--- src/rtl/uart_dram_loader_pkg.sv ---
// Shared definitions for the UART-to-DRAM image loader.
//  - default parameter values (UART bit period, image size, RAM address width)
//  - loader and RX sampler state encodings
package uart_dram_loader_pkg;

  localparam int UART_CLKS_PER_BIT = 434;   // 50 MHz / 115200 baud
  localparam int IMG_BYTES_DEFAULT = 65536;
  localparam int ADDR_W_DEFAULT    = 16;

  typedef enum logic [1:0] {
    LD_IDLE,
    LD_LOAD,
    LD_WRITE,
    LD_DONE
  } loader_state_e;

  typedef enum logic [2:0] {
    RX_IDLE,
    RX_START,
    RX_DATA,
    RX_STOP,
    RX_WAIT_HIGH
  } rx_state_e;

endpackage

--- src/rtl/uart_dram_loader_if.sv ---
// RAM write-port bundle between the loader and the data RAM.
//  dram_addr  : write address
//  dram_din   : write data byte
//  dram_write : 1-cycle write strobe, addr/din valid in the same cycle
// The loader drives the bus (master); the RAM consumes it (slave).
interface uart_dram_loader_if #(
  parameter int ADDR_W = 16
) ();

  logic [ADDR_W-1:0] dram_addr;
  logic [7:0]        dram_din;
  logic              dram_write;

  modport master (output dram_addr, output dram_din, output dram_write);
  modport slave  (input  dram_addr, input  dram_din, input  dram_write);

endinterface

--- src/rtl/uart_dram_loader_uart_rx.sv ---
// UART receiver (8N1, LSB first) with a 2-FF input synchronizer.
//  clk, rst_n     : system clock, async active-low reset
//  i_rx           : raw serial line, idle high, asynchronous to clk
//  o_byte_valid   : 1-cycle pulse, a byte with a good stop bit is in o_byte_data
//  o_byte_data    : last received byte
//  o_stop_err     : 1-cycle pulse, the stop bit was sampled low (byte discarded)
// The sampler runs continuously; after every frame it waits for the line to
// be high again before it looks for the next start edge.
module uart_rx
  import uart_dram_loader_pkg::*;
#(
  parameter int CLKS_PER_BIT = UART_CLKS_PER_BIT
) (
  input  logic       clk,
  input  logic       rst_n,
  input  logic       i_rx,
  output logic       o_byte_valid,
  output logic [7:0] o_byte_data,
  output logic       o_stop_err
);

  localparam int              CNT_W   = $clog2(CLKS_PER_BIT);
  localparam logic [CNT_W-1:0] LP_FULL = CNT_W'(CLKS_PER_BIT - 1);
  localparam logic [CNT_W-1:0] LP_HALF = CNT_W'(CLKS_PER_BIT / 2 - 1);

  logic             r_rx_meta;
  logic             r_rx_sync;
  logic             r_rx_prev;
  rx_state_e        r_state;
  logic [CNT_W-1:0] r_cnt;
  logic [2:0]       r_bit_idx;
  logic [7:0]       r_shift;
  logic             r_byte_valid;
  logic             r_stop_err;
  logic             w_fall;

  // NOTE: the synchronizer resets to 1 (line idle) so that releasing reset
  // never looks like a start-bit falling edge.
  always_ff @(posedge clk or negedge rst_n) begin
    if (!rst_n) begin
      r_rx_meta <= 1'b1;
      r_rx_sync <= 1'b1;
      r_rx_prev <= 1'b1;
    end else begin
      r_rx_meta <= i_rx;
      r_rx_sync <= r_rx_meta;
      r_rx_prev <= r_rx_sync;
    end
  end

  assign w_fall = r_rx_prev & ~r_rx_sync;

  // NOTE: all sequential state uses non-blocking assignments so every
  // register samples pre-edge values regardless of statement order.
  always_ff @(posedge clk or negedge rst_n) begin
    if (!rst_n) begin
      r_state      <= RX_IDLE;
      r_cnt        <= '0;
      r_bit_idx    <= '0;
      r_shift      <= '0;
      r_byte_valid <= 1'b0;
      r_stop_err   <= 1'b0;
    end else begin
      r_byte_valid <= 1'b0;
      r_stop_err   <= 1'b0;
      case (r_state)
        RX_IDLE: begin
          if (w_fall) begin
            r_state <= RX_START;
            r_cnt   <= '0;
          end
        end
        // Check the start bit half a bit period after the edge; a high line
        // there means a glitch, not a frame.
        RX_START: begin
          if (r_cnt == LP_HALF) begin
            r_cnt     <= '0;
            r_bit_idx <= '0;
            r_state   <= r_rx_sync ? RX_IDLE : RX_DATA;
          end else begin
            r_cnt <= r_cnt + 1'b1;
          end
        end
        RX_DATA: begin
          if (r_cnt == LP_FULL) begin
            r_cnt   <= '0;
            r_shift <= {r_rx_sync, r_shift[7:1]};   // LSB arrives first
            if (r_bit_idx == 3'd7) r_state <= RX_STOP;
            else                   r_bit_idx <= r_bit_idx + 1'b1;
          end else begin
            r_cnt <= r_cnt + 1'b1;
          end
        end
        RX_STOP: begin
          if (r_cnt == LP_FULL) begin
            r_cnt <= '0;
            if (r_rx_sync) r_byte_valid <= 1'b1;
            else           r_stop_err   <= 1'b1;
            r_state <= RX_WAIT_HIGH;
          end else begin
            r_cnt <= r_cnt + 1'b1;
          end
        end
        RX_WAIT_HIGH: begin
          if (r_rx_sync) r_state <= RX_IDLE;
        end
        default: r_state <= RX_IDLE;
      endcase
    end
  end

  assign o_byte_valid = r_byte_valid;
  assign o_byte_data  = r_shift;
  assign o_stop_err   = r_stop_err;

endmodule

--- src/rtl/uart_dram_loader.sv ---
// UART image loader: receives IMG_BYTES bytes over UART and writes them to
// sequential RAM addresses starting at 0, then raises load_done.
//  clk, rst_n  : system clock, async active-low reset
//  start       : 1-cycle pulse, arms a new load (ignored while busy)
//  rx          : UART serial input
//  dram        : RAM write port (addr / din / 1-cycle write strobe)
//  busy        : load in progress (LOAD or WRITE)
//  load_done   : level, all bytes of the current load are written
//  frame_err   : sticky, a byte with a low stop bit was seen during this load
//  byte_count  : bytes written in the current load (ADDR_W+1 bits)
module uart_dram_loader
  import uart_dram_loader_pkg::*;
#(
  parameter int CLKS_PER_BIT = UART_CLKS_PER_BIT,
  parameter int IMG_BYTES    = IMG_BYTES_DEFAULT,
  parameter int ADDR_W       = ADDR_W_DEFAULT
) (
  input  logic                 clk,
  input  logic                 rst_n,
  input  logic                 start,
  input  logic                 rx,
  uart_dram_loader_if.master   dram,
  output logic                 busy,
  output logic                 load_done,
  output logic                 frame_err,
  output logic [ADDR_W:0]      byte_count
);

  localparam logic [ADDR_W:0] LP_IMG_BYTES = (ADDR_W + 1)'(IMG_BYTES);

  logic          w_byte_valid;
  logic [7:0]    w_byte_data;
  logic          w_stop_err;
  logic [ADDR_W:0] w_count_next;

  loader_state_e   r_state;
  logic [ADDR_W-1:0] r_addr;
  logic [7:0]      r_din;
  logic            r_write;
  logic            r_busy;
  logic            r_load_done;
  logic            r_frame_err;
  logic [ADDR_W:0] r_byte_count;

  uart_rx #(
    .CLKS_PER_BIT (CLKS_PER_BIT)
  ) u_uart_rx (
    .clk          (clk),
    .rst_n        (rst_n),
    .i_rx         (rx),
    .o_byte_valid (w_byte_valid),
    .o_byte_data  (w_byte_data),
    .o_stop_err   (w_stop_err)
  );

  assign w_count_next = r_byte_count + 1'b1;

  // Bytes and stop errors arriving in IDLE/DONE fall through untouched, which
  // is how they get dropped. The address simply rolls over on the final byte
  // when IMG_BYTES == 2**ADDR_W.
  always_ff @(posedge clk or negedge rst_n) begin
    if (!rst_n) begin
      r_state      <= LD_IDLE;
      r_addr       <= '0;
      r_din        <= '0;
      r_write      <= 1'b0;
      r_busy       <= 1'b0;
      r_load_done  <= 1'b0;
      r_frame_err  <= 1'b0;
      r_byte_count <= '0;
    end else begin
      r_write <= 1'b0;
      case (r_state)
        LD_IDLE, LD_DONE: begin
          if (start) begin
            r_state      <= LD_LOAD;
            r_addr       <= '0;
            r_byte_count <= '0;
            r_frame_err  <= 1'b0;
            r_load_done  <= 1'b0;
            r_busy       <= 1'b1;
          end
        end
        LD_LOAD: begin
          if (w_stop_err) r_frame_err <= 1'b1;
          if (w_byte_valid) begin
            r_write <= 1'b1;
            r_din   <= w_byte_data;
            r_state <= LD_WRITE;
          end
        end
        // The strobe is high during this state; advance address and count
        // for the next byte.
        LD_WRITE: begin
          if (w_stop_err) r_frame_err <= 1'b1;
          r_addr       <= r_addr + 1'b1;
          r_byte_count <= w_count_next;
          if (w_count_next == LP_IMG_BYTES) begin
            r_state     <= LD_DONE;
            r_load_done <= 1'b1;
            r_busy      <= 1'b0;
          end else begin
            r_state <= LD_LOAD;
          end
        end
        default: r_state <= LD_IDLE;
      endcase
    end
  end

  assign dram.dram_addr  = r_addr;
  assign dram.dram_din   = r_din;
  assign dram.dram_write = r_write;
  assign busy            = r_busy;
  assign load_done       = r_load_done;
  assign frame_err       = r_frame_err;
  assign byte_count      = r_byte_count;

endmodule

--- src/flat_wrapper.sv ---
// flat-port wrapper written by rule: the top's interface ports become plain ports
module uart_dram_loader_flat import uart_dram_loader_pkg::*;
#(
  parameter int CLKS_PER_BIT = UART_CLKS_PER_BIT,
  parameter int IMG_BYTES    = IMG_BYTES_DEFAULT,
  parameter int ADDR_W       = ADDR_W_DEFAULT
)
  (clk, rst_n, start, rx, busy, load_done, frame_err, byte_count, dram_dram_addr, dram_dram_din, dram_dram_write);
  uart_dram_loader_if #(.ADDR_W(ADDR_W)) dram_i ();
  input  logic clk;
  input  logic rst_n;
  input  logic start;
  input  logic rx;
  output logic busy;
  output logic load_done;
  output logic frame_err;
  output logic [ADDR_W:0] byte_count;
  output wire logic [$bits(dram_i.dram_addr)-1:0] dram_dram_addr;
  output wire logic [$bits(dram_i.dram_din)-1:0] dram_dram_din;
  output wire logic [$bits(dram_i.dram_write)-1:0] dram_dram_write;
  assign dram_dram_addr = dram_i.dram_addr;
  assign dram_dram_din = dram_i.dram_din;
  assign dram_dram_write = dram_i.dram_write;
  uart_dram_loader #(.CLKS_PER_BIT(CLKS_PER_BIT), .IMG_BYTES(IMG_BYTES), .ADDR_W(ADDR_W)) u_core (.clk(clk), .rst_n(rst_n), .start(start), .rx(rx), .dram(dram_i), .busy(busy), .load_done(load_done), .frame_err(frame_err), .byte_count(byte_count));
endmodule
--- config.mk ---
export PLATFORM = asap7
export DESIGN_NAME = uart_dram_loader_flat
export DESIGN_NICKNAME = d
export VERILOG_FILES = /design/src/rtl/uart_dram_loader_pkg.sv /design/src/rtl/uart_dram_loader_if.sv /design/src/rtl/uart_dram_loader_uart_rx.sv /design/src/rtl/uart_dram_loader.sv /design/src/flat_wrapper.sv
export SDC_FILE = /design/constraint.sdc
export NUM_CORES = 1
export LEC_CHECK = 0
export BUFFER_PORTS_ARGS = -buffer_cell BUFx2_ASAP7_75t_R
export CORE_ASPECT_RATIO = 0.5
export CORE_UTILIZATION = 40
export CORNER = TC
export DETAILED_ROUTE_END_ITERATION = 10
export SKIP_CTS_REPAIR_TIMING = 1
export SLEW_MARGIN = 20
export SYNTH_ARGS = -nofsm -noshare
export SYNTH_HDL_FRONTEND = slang
export SYNTH_HIERARCHICAL = 1
export SYNTH_MINIMUM_KEEP_SIZE = 0
export SYNTH_SLANG_ARGS = --single-unit
export TNS_END_PERCENT = 100
--- constraint.sdc ---
# times in ps, capacitances in fF
create_clock -name clk -period 300 [get_ports clk]
set_input_delay 30 -clock clk [delete_from_list [all_inputs] [get_ports clk]]
set_output_delay 30 -clock clk [all_outputs]
set_load 2 [all_outputs]
==> impl_results.md, run 1 <==
* Run status: complete, but fails checks
* Failing checks: negative hold slack
* Setup tns final at 0 ps
* PwrDens at between 8000 and 9000 mW/mm²
* Vias per cell at between 6 and 7
* Crit end category: flip-flop
* Top FF cell, synth: DFFASRHQNx1
* Setup violators final at 0
* Share of cells above drive strength 1 at 28.15%
* #FFs+latches synth at 75
* Post-synthesis cell area at between 50 and 60 µm²
* CP cell instances: OR4x1, OR4x2, OR5x1, AOI22x1
* CP required at 345 ps
* Cell Rows at 31
* Clock Root Buffer: BUFx4
* Worst-margin pin slew at 126.7 ps
* Synth cell types at 36
* Vias at roughly 4,300
* Detailed Routing Iterations Pass 1 at 3
* H-tree levels at 3
* Clk buf depth at 2
* Reg-to-reg startpoint: u_core/dram.dram_addr[1]
* Fin Hold WS at -0.3203 ps
* Starting Density at approximately two fifths
* Clock-pin slew on the worst setup and hold paths at approximately 24 ps
* Most frequent cell after synthesis: DFFASRHQNx1
* Area growth, synth to finish at 19.77%
* Area of the core at between 100 and 150 µm²
* Vias in the first global route at 3,992
* Max IR drop VDD at between 2 and 2.5 mV
* Top-area cell type share of the netlist area at 48.01%
* FF/Latch Area at ~28 µm²
* CTS buffer count at 9
* Capture point of the worst reg-to-reg path: u_core/dram.dram_addr[10]
* Routed length per instance at ~1.8 µm
* CP Max Fanout at 6
* Syn avg cell area at approximately 0.14 µm²
* Post-route minimum period at 279.1 ps
* DIE AREA at approximately 200 µm²
* Slew Limit Fails at 0
* P_leak at around 58 nW
* Final Hold Fails at 1
* Slowest CP cell: DFFASRHQNx1
* Post-synthesis sequential area ratio at between 40% and 50%
* Routed Antenna Nets at 0
* Setup crit start kind: flip-flop
* CP peak stage delay at ~74 ps
* Reg2reg path depth at 4
* IO Port Bufs at 48
* Fmax at 3583 MHz
* Top-level port count at 49
* Global-route wire length before repair at approximately 1900 µm
* Cell accounting for the most synthesized area: DFFASRHQNx1
* Skew-Pair Late Insertion Delay at approximately 64 ps
* Worst setup path class: reg -> reg
* Largest net degree at the start of global routing at 33
* Overflow after GRT at 0
* Multi-input gate area at 25.62 µm²
* Die X at approximately 19 µm
* CTS Sinks at 75
* Drt drc at 0
* Diodes inserted at 0
* R2r setup slk at 21 ps
* RSZ-0062 raised after global routing: no
* Synth top area cells: DFFASRHQNx1, INVx1, AO21x1, OR4x1, OA21x2
* DRT iter0 DRCs at about 140
* Synth async-reset ratio at between 90% and 100%
* Slew HR at between 60 and 70%
* Skew final at between 4 and 5 ps
* Cell count after synthesis at between 400 and 500
* Commonest cells in the synthesized netlist: DFFASRHQNx1, INVx1, AO21x1
* Critical Path AT at around 320 ps
* Total GRT Usage at 7.156%
* Final worst path period share at 93.04%
* Fin cells at around 640
* Yosys warning count at 34
* Fill cell count at 793
* Clock tree from TritonCTS: done
* Placer Congestion at between 0.5 and 0.6
* Post-DP HPWL at ~820 µm
* Worst min path class: in -> async
* Drt total wl at between 1000 and 1500 µm
* Final Net Count at slightly below 600
* Maximum Capacitance Violations at 0
* Placed cell count at 619
* Die Y at about 11 µm
-- registers in the layout, indices dropped and copies added, names as in the netlist, 2 cells and up --
| signal | flops |
|---|---|
| u_core/u_uart_rx/r_cnt | 9 |
| u_core/u_uart_rx/o_byte_data | 8 |
| u_core/u_uart_rx/r_state | 3 |
| u_core/u_uart_rx/r_bit_idx | 3 |
| u_core/dram.dram_din | 8 |
| u_core/r_state | 2 |
| u_core/byte_count | 17 |
| u_core/dram.dram_addr | 16 |
-- worst max-delay path: cells and delay by family, from the launching register on --
kind               cells  cell delay (ps)
AOI/OAI and AO/OA      1               16
DFF                    1               74
and+or+nand+nor        3              170
-- per-stage QoR --
step                area [µm²]  util [%]  worst slack [ps]  total power, mW
finish                   70.93     49.35             20.87           0.5738
floorplan                62.42         -             18.80           0.3361
global route             70.93     49.35             15.44           0.5958
detailed placement       68.61     47.74             20.01           0.3644
CTS                      70.49     49.05             22.68           0.5755
global placement         68.61     47.74             25.38           0.3637
-- area by class of cell --
cell class	count	share of cell area, %
well taps	62	2.549
flip-flops and latches	75	40.08
inverters	76	4.769
clock buffers	12	2.158
clock inverters	4	0.4933
multi-input cells	254	36.12
repair buffers	83	9.209
tie cells	75	4.625
-- report_power, final --
group / internal, mW / switching, mW / leakage [nW] / total (mW)
Combinational: 0.0590 / 0.0760 / 43.9 / 0.135
Sequential: 0.210 / 0.0160 / 11.4 / 0.226
Clock: 0.102 / 0.111 / 2.40 / 0.213
Total: 0.371 / 0.203 / 57.7 / 0.574
-- worst max path at each step --
stage,depth (start not counted),start,endpoint
2_1_floorplan,5,u_core/dram.dram_addr[3],u_core/dram.dram_addr[10]
3_3_place_gp,4,u_core/dram.dram_addr[3],u_core/dram.dram_addr[10]
3_5_place_dp,4,u_core/dram.dram_addr[1],u_core/dram.dram_addr[10]
4_1_cts,4,u_core/dram.dram_addr[1],u_core/dram.dram_addr[10]
5_1_grt,4,u_core/dram.dram_addr[1],u_core/dram.dram_addr[10]
6_report,4,u_core/dram.dram_addr[1],u_core/dram.dram_addr[10]
-- metal layers --
metal,wire length [µm],track usage (%)
M2,487,17.66
M3,546,13.69
M4,79,1.815
M5,29,1.823
M6,0,0
M7,0,0
-- placed cells by master (no fill, tap or decap), types with 2 or more instances in the layout --
| master | Yosys | routed |
|---|---|---|
| OAI21x1 | 14 | 14 |
| DFFASRHQNx1 | 75 | 75 |
| INVx4 | 1 | 3 |
| AND4x1 | 8 | 8 |
| AOI22x1 | 2 | 2 |
| OR3x1 | 22 | 22 |
| AOI21x1 | 9 | 9 |
| OR5x1 | 7 | 7 |
| TIEHIx1 | 2 | 75 |
| XNOR2x2 | 4 | 4 |
| OAI22x1 | 6 | 6 |
| AOI211x1 | 2 | 2 |
| NOR2x1 | 24 | 24 |
| XOR2x2 | 2 | 2 |
| NOR3x1 | 2 | 2 |
| AO32x1 | 3 | 3 |
| OR2x2 | 18 | 18 |
| OR4x2 | 2 | 2 |
| INVx1 | 74 | 74 |
| AO21x1 | 32 | 32 |
| BUFx10 | 0 | 3 |
| BUFx3 | 1 | 28 |
| OA211x2 | 3 | 3 |
| AND3x1 | 17 | 17 |
| AND2x2 | 9 | 9 |
| NAND2x1 | 17 | 17 |
| OR4x1 | 24 | 24 |
| BUFx2 | 9 | 54 |
| BUFx4 | 0 | 9 |
| OA21x2 | 22 | 22 |
-- cell families (layout without fill, tap and decap cells) --
group           Yosys count  count (layout)  synth area share, %
other cells               2              75               0.1477
xor+xnor                  6               6                1.625
flops                    75              75                48.01
fa+ha+maj                 1               1               0.2216
simple gates            151             151                23.90
buf+inv                  93             175                8.592
compound gates           96              96                17.50
(Power assumes the default switching activity.)
==> run 2, diff against run 1 <==
--- a/config.mk
+++ b/config.mk
@@ -9,6 +9,7 @@
 export CORE_ASPECT_RATIO = 0.5
 export CORE_UTILIZATION = 40
 export CORNER = TC
+export CTS_BUF_LIST = BUFx4_ASAP7_75t_R BUFx8_ASAP7_75t_R
 export DETAILED_ROUTE_END_ITERATION = 10
 export SKIP_CTS_REPAIR_TIMING = 1
 export SLEW_MARGIN = 20
==> impl_results.md, run 2 (same netlist as run 1, synthesis figures left out) <==
* Maximum Capacitance Violations at 0 (unchanged)
* Vias in the first global route at 4,002 (was 3,992)
* R2r setup slk at 20 ps (was 21 ps)
* Reg2reg path depth at 4 (unchanged)
* Die Y at 10.60 µm (unchanged)
* Worst min path class: in -> async (unchanged)
* Failing checks: negative hold slack (unchanged)
* Max FFs per register at 17 (unchanged)
* Placed cell count at 619 (unchanged)
* PwrDens at 7587 mW/mm² (was 8090 mW/mm²)
* CP cell instances: OR4x1, OR4x2, OR5x1, AOI22x1 (unchanged)
* Final WS setup at 20.00 ps (was 20.87 ps)
* Vias per cell at 6.775 (was 6.778)
* CTS Sinks at 75 (unchanged)
* Cell Rows at 31 (unchanged)
* DIE AREA at 203.7 µm² (unchanged)
* Highest routed layer: M5 (unchanged)
* Slew HR at 60.77% (was 60.41%)
* Post-route minimum period at 280.0 ps (was 279.1 ps)
* Overflow after GRT at 0 (unchanged)
* Setup tns final at 0 ps (unchanged)
* Max IR drop VDD at 2.084 mV (was 2.046 mV)
* Wl on M2 at 486 µm (was 487 µm)
* Die X at 19.21 µm (unchanged)
* Post-DP HPWL at 823.2 µm (unchanged)
* Fill cell count at 797 (was 793)
* Diodes inserted at 0 (unchanged)
* Area of the core at 143.7 µm² (unchanged)
* H-tree levels at 3 (unchanged)
* CP Max Fanout at 6 (unchanged)
* Clk buf depth at 2 (unchanged)
* Detailed Routing Iterations Pass 1 at 3 (unchanged)
* Final worst path period share at 93.33% (was 93.04%)
* Power Total at 0.5348 mW (was 0.5738 mW)
* DRT iter0 DRCs at 140 (was 135)
* Routed length per instance at 1.780 µm (was 1.783 µm)
* Area growth, synth to finish at 19.03% (was 19.77%)
* Clock-pin slew on the worst setup and hold paths at 25 ps (was 24 ps)
* Run status: complete, but fails checks (unchanged)
* Slowest CP cell: DFFASRHQNx1 (unchanged)
* Top-level port count at 49 (unchanged)
* Capture point of the worst reg-to-reg path: u_core/dram.dram_addr[10] (unchanged)
* Total GRT Usage at 7.124% (was 7.156%)
* Share of cells above drive strength 1 at 28.15% (unchanged)
* Crit end category: flip-flop (unchanged)
* Fmax at 3571 MHz (was 3583 MHz)
* CTS buffer count at 9 (unchanged)
* Starting Density at 41.21% (unchanged)
* Setup violators final at 0 (unchanged)
* CP required at 346 ps (was 345 ps)
* RSZ-0062 raised after global routing: no (unchanged)
* Worst-margin pin slew at 125.5 ps (was 126.7 ps)
* Clock Root Buffer: BUFx4 (unchanged)
* Drt total wl at 1141 µm (was 1143 µm)
* Placer Congestion at 0.5551 (unchanged)
* Skew-Pair Late Insertion Delay at 64 ps (about the same)
* DR WL M4 at 77 µm (was 79 µm)
* Dpl ws at 20.01 ps (unchanged)
* M3 wire len at 547 µm (was 546 µm)
* Routed Antenna Nets at 0 (unchanged)
* Setup crit start kind: flip-flop (unchanged)
* Fin cells at 641 (unchanged)
* Final Net Count at 578 (unchanged)
* Commonest cells after routing, fill and taps aside: DFFASRHQNx1, TIEHIx1, INVx1 (unchanged)
* Fin Hold WS at -0.6255 ps (was -0.3203 ps)
* Skew final at 4.868 ps (was 4.853 ps)
* Largest net degree at the start of global routing at 33 (unchanged)
* Drt drc at 0 (unchanged)
* CP peak stage delay at 74 ps (about the same)
* Vias at 4,343 (was 4,345)
* P_leak at 56.91 nW (was 57.67 nW)
* Reg-to-reg startpoint: u_core/dram.dram_addr[1] (unchanged)
* Final Hold Fails at 2 (was 1)
* IO Port Bufs at 48 (unchanged)
* Clock tree from TritonCTS: done (unchanged)
* Slew Limit Fails at 0 (unchanged)
* Critical Path AT at 326 ps (was 324 ps)
* Worst setup path class: reg -> reg (unchanged)
* Global-route wire length before repair at 1890 µm (was 1892 µm)
[run 2: where the power goes]
group	internal [mW]	switching, mW	leakage, nW
clock	0.0631	0.111	1.64
sequential	0.210	0.0162	11.4
combinational	0.0590	0.0759	43.9
[run 2: cell type report]
cell class	instances	area (µm²)	area share, %
Inverter	76	3.383	4.798
Tie cell	75	3.281	4.654
Sequential cell	75	28.43	40.33
Multi-Input combinational cell	254	25.62	36.34
Clock inverter	7	0.5249	0.7446
Timing Repair Buffer	83	6.532	9.266
Clock buffer	9	0.9185	1.303
Tap cell	62	1.808	2.565
[run 2: metal layers]
| layer | track usage (%) | up-vias |
|---|---|---|
| M5 | 1.760 | 0 |
| M1 | - | 1656 |
| M2 | 17.37 | 2439 |
| M6 | 0 | 0 |
| M7 | 0 | - |
| M3 | 13.72 | 208 |
| M4 | 1.969 | 40 |
[run 2: worst max path at each step]
stage                             start                        end  slack [ps]
2_1_floorplan  u_core/dram.dram_addr[3]  u_core/dram.dram_addr[10]          19
3_3_place_gp   u_core/dram.dram_addr[3]  u_core/dram.dram_addr[10]          25
3_5_place_dp   u_core/dram.dram_addr[1]  u_core/dram.dram_addr[10]          20
4_1_cts        u_core/dram.dram_addr[1]  u_core/dram.dram_addr[10]          23
5_1_grt        u_core/dram.dram_addr[1]  u_core/dram.dram_addr[10]          15
6_report       u_core/dram.dram_addr[1]  u_core/dram.dram_addr[10]          20
[run 2: worst max-delay path, delay by kind of cell (launching register included)]
family	cells	cell delay, ps
compound gates	1	16
flops	1	74
simple gates	3	170
[run 2: metrics by stage]
| stage | hold WS [ps] | utilization [%] | cell area (µm²) |
|---|---|---|---|
| 3_5_place_dp | 36.35 | 47.74 | 68.61 |
| 5_1_grt | 1.792 | 49.05 | 70.49 |
| 4_1_cts | -38.75 | 48.74 | 70.06 |
| 3_3_place_gp | 36.42 | 47.74 | 68.61 |
| 2_1_floorplan | 3.332 | - | 62.42 |
| 6_report | -0.6255 | 49.05 | 70.49 |
==> run 3, diff against run 2 <==
--- a/config.mk
+++ b/config.mk
@@ -9,13 +9,12 @@
 export CORE_ASPECT_RATIO = 0.5
 export CORE_UTILIZATION = 40
 export CORNER = TC
-export CTS_BUF_LIST = BUFx4_ASAP7_75t_R BUFx8_ASAP7_75t_R
+export CTS_BUF_LIST = BUFx4_ASAP7_75t_R BUFx8_ASAP7_75t_R BUFx16f_ASAP7_75t_R
 export DETAILED_ROUTE_END_ITERATION = 10
+export SETUP_SLACK_MARGIN = 50.0
 export SKIP_CTS_REPAIR_TIMING = 1
 export SLEW_MARGIN = 20
 export SYNTH_ARGS = -nofsm -noshare
 export SYNTH_HDL_FRONTEND = slang
-export SYNTH_HIERARCHICAL = 1
-export SYNTH_MINIMUM_KEEP_SIZE = 0
 export SYNTH_SLANG_ARGS = --single-unit
 export TNS_END_PERCENT = 100
==> impl_results.md, run 3 <==
* Run status: completed (was complete, but fails checks)
* Final worst path period share at 94.46% (was 93.33%)
* Multi-input gate area at 25.25 µm² (was 25.62 µm²)
* M3 wire len at 539 µm (was 547 µm)
* Syn avg cell area at 0.1434 µm² (was 0.1397 µm²)
* Post-synthesis cell area at 57.21 µm² (was 59.22 µm²)
* Maximum Capacitance Violations at 0 (unchanged)
* Main combinational cell family by area after synthesis: simple AND/OR/NAND/NOR gates (unchanged)
* Worst-margin pin slew at 124.2 ps (was 125.5 ps)
* Placer Congestion at 0.5776 (was 0.5551)
* Post-synthesis sequential area ratio at 49.69% (was 48.01%)
* Cell count after synthesis at 399 (was 424)
* FF/Latch Area at 28.43 µm² (unchanged)
* Clk buf depth at 2 (unchanged)
* Drt drc at 0 (unchanged)
* Routed length per instance at 1.679 µm (was 1.780 µm)
* Pint at 0.3200 mW (was 0.3320 mW)
* P_leak at 65.20 nW (was 56.91 nW)
* Final Net Count at 603 (was 578)
* CP dominant cell by count: OR5x1
* Final Hold Fails at 0 (was 2)
* Adder-cell area share of the yosys netlist at 0.2294% (was 0.2216%)
* PwrDens at 6987 mW/mm² (was 7587 mW/mm²)
* Diodes inserted at 0 (unchanged)
* Complex-gate fraction of the synthesized area at 20.49% (was 17.50%)
* DR WL M4 at 81 µm (was 77 µm)
* Synth top area cells: DFFASRHQNx1, INVx1, OAI21x1, AO21x1, OA21x2 (was DFFASRHQNx1, INVx1, AO21x1, OR4x1, OA21x2)
* Area of the core at 141.0 µm² (was 143.7 µm²)
* DRT iter0 DRCs at 105 (was 140)
* Cell Rows at 31 (unchanged)
* Yosys warning count at 1 (was 34)
* Final WS setup at 16.62 ps (was 20.00 ps)
* CP Max Fanout at 5 (was 6)
* Slowest CP cell: DFFASRHQNx1 (unchanged)
* CP cell instances: OR5x1, OR5x1, OR2x2, OR5x1, OAI21x1 (was OR4x1, OR4x2, OR5x1, AOI22x1)
* Worst setup path class: reg -> reg (unchanged)
* Slew Limit Fails at 0 (unchanged)
* Largest net degree at the start of global routing at 28 (was 33)
* Skew final at 4.483 ps (was 4.868 ps)
* Area growth, synth to finish at 29.49% (was 19.03%)
* Dpl ws at 7.400 ps (was 20.01 ps)
* Overflow after GRT at 0 (unchanged)
* Switch share at 38.17% (was 37.91%)
* Critical Path AT at 329 ps (was 326 ps)
* Vias per cell at 6.592 (was 6.775)
* Setup crit start kind: flip-flop (unchanged)
* #FFs+latches synth at 75 (unchanged)
* Commonest cells after routing, fill and taps aside: DFFASRHQNx1, TIEHIx1, BUFx3 (was DFFASRHQNx1, TIEHIx1, INVx1)
* Synth cell types at 31 (was 36)
* Top-level port count at 49 (unchanged)
* Fin cells at 666 (was 641)
* Vias in the first global route at 3,785 (was 4,002)
* Placed cell count at 604 (was 619)
* Clock Root Buffer: BUFx4 (unchanged)
* Sw power at 0.1976 mW (was 0.2027 mW)
* CTS Sinks at 75 (unchanged)
* Commonest cells in the synthesized netlist: DFFASRHQNx1, INVx1, AO21x1 (unchanged)
* Drt total wl at 1118 µm (was 1141 µm)
* Clock-pin slew on the worst setup and hold paths at 27 ps (was 25 ps)
* Post-route minimum period at 283.4 ps (was 280.0 ps)
* Clock tree from TritonCTS: done (unchanged)
* Share of cells above drive strength 1 at 37.09% (was 28.15%)
* Wl on M2 at 465 µm (was 486 µm)
* Crit end category: flip-flop (unchanged)
* Max FFs per register at 17 (unchanged)
* Max IR drop VDD at 1.955 mV (was 2.084 mV)
* H-tree levels at 3 (unchanged)
* Fill cell count at 793 (was 797)
* Top FF cell, synth: DFFASRHQNx1 (unchanged)
* Logic pwr share at 25.7% (was 25.2%)
* Slew HR at 61.18% (was 60.77%)
* CTS buffer count at 9 (unchanged)
* DIE AREA at 197.8 µm² (was 203.7 µm²)
* Post-DP HPWL at 797.2 µm (was 823.2 µm)
* Global-route wire length before repair at 1753 µm (was 1890 µm)
* IO Port Bufs at 48 (unchanged)
* Die X at 18.91 µm (was 19.21 µm)
* Worst min path class: in -> reg (was in -> async)
* Total GRT Usage at 6.762% (was 7.124%)
* Simple-gate portion of the synthesized area at 20.49% (was 23.90%)
* Synth async-reset ratio at 100.0% (unchanged)
* Die Y at 10.46 µm (was 10.60 µm)
* Most frequent cell after synthesis: DFFASRHQNx1 (unchanged)
* CP required at 345 ps (was 346 ps)
* Detailed Routing Iterations Pass 1 at 4 (was 3)
* Routed Antenna Nets at 0 (unchanged)
* CP peak stage delay at 69 ps (was 74 ps)
* Cell accounting for the most synthesized area: DFFASRHQNx1 (unchanged)
* Reg power frac at 39.1% (was 42.3%)
* Fmax at 3529 MHz (was 3571 MHz)
* Vias at 4,390 (was 4,343)
* Setup violators final at 0 (unchanged)
* RSZ-0062 raised after global routing: yes (was no)
* XOR/XNOR Fraction of Synth Area at 1.402% (was 1.625%)
* Top-area cell type share of the netlist area at 49.69% (was 48.01%)
* Skew-Pair Late Insertion Delay at 65 ps (was 64 ps)
* Clock power share at 35.3% (was 32.5%)
* Starting Density at 40.57% (was 41.21%)
## run 3: kinds of logic (layout without fill, tap and decap cells)
| logic type | count (synthesis) | count (layout) |
|---|---|---|
| AND/OR/NAND/NOR | 125 | 127 |
| XOR/XNOR | 5 | 5 |
| AO/OA/AOI/OAI | 107 | 108 |
| other | 1 | 75 |
| flip-flops | 75 | 75 |
| buffers and inverters | 85 | 213 |
| adder cells (fa/ha/maj) | 1 | 1 |
## run 3: power groups by stage
stage	logic [mW]	clock network (mW)	registers [mW]
after detailed placement	0.104	0	0.208
after global routing	0.139	0.195	0.203
after CTS	0.104	0.186	0.202
final	0.133	0.183	0.202
after floorplan	0.0776	0	0.210
after global placement	0.103	0	0.208
## run 3: final timing paths
path,startpoint,end,slack [ps],cells past startpoint
worst max register to register,u_core.dram.dram_addr[2],u_core.dram.dram_addr[12],17,5
worst min-delay path,rx,u_core.u_uart_rx.r_rx_meta,13,4
max in group asynchronous,rst_n,u_core.u_uart_rx.r_cnt[0],199,4
worst min register to register,u_core.u_uart_rx.r_rx_meta,u_core.u_uart_rx.r_rx_sync,47,1
worst max-delay path,u_core.dram.dram_addr[2],u_core.dram.dram_addr[12],17,5
min in group asynchronous,rst_n,u_core.u_uart_rx.r_cnt[1],15,3
## run 3: cell type report
class	instances	area share [%]
tap	62	2.440
timing repair buffer	128	14.39
inverter	69	4.172
multi-input combinational	241	34.09
clock inverter	7	0.8660
tie	75	4.428
sequential	75	38.38
clock buffer	9	1.240
## run 3: per-layer routing
metal	track usage, %	up-vias	part of all wire (%)
M1	-	1702	-
M2	16.28	2447	42
M3	12.64	198	48
M4	2.209	43	7.2
M5	2.091	0	2.8
M6	0	0	0
M7	0	-	0
## run 3: worst max-delay path: cells and delay by family (launching register included)
family / cells / cell delay [ps]
simple gates: 4 / 184
compound gates: 1 / 10
flops: 1 / 69
## run 3: through the flow
stage	hold slack, ps	power, mW	setup TNS, ps	util, %	cell area, µm²
floorplan	3.332	0.2875	-41.69	-	60.84
global placement	36.17	0.3112	0	48.18	67.94
detailed placement	35.93	0.3114	0	48.18	67.94
CTS	-39.52	0.4918	0	49.29	69.50
global route	7.848	0.5369	0	52.53	74.08
finish	12.56	0.5176	0	52.53	74.08
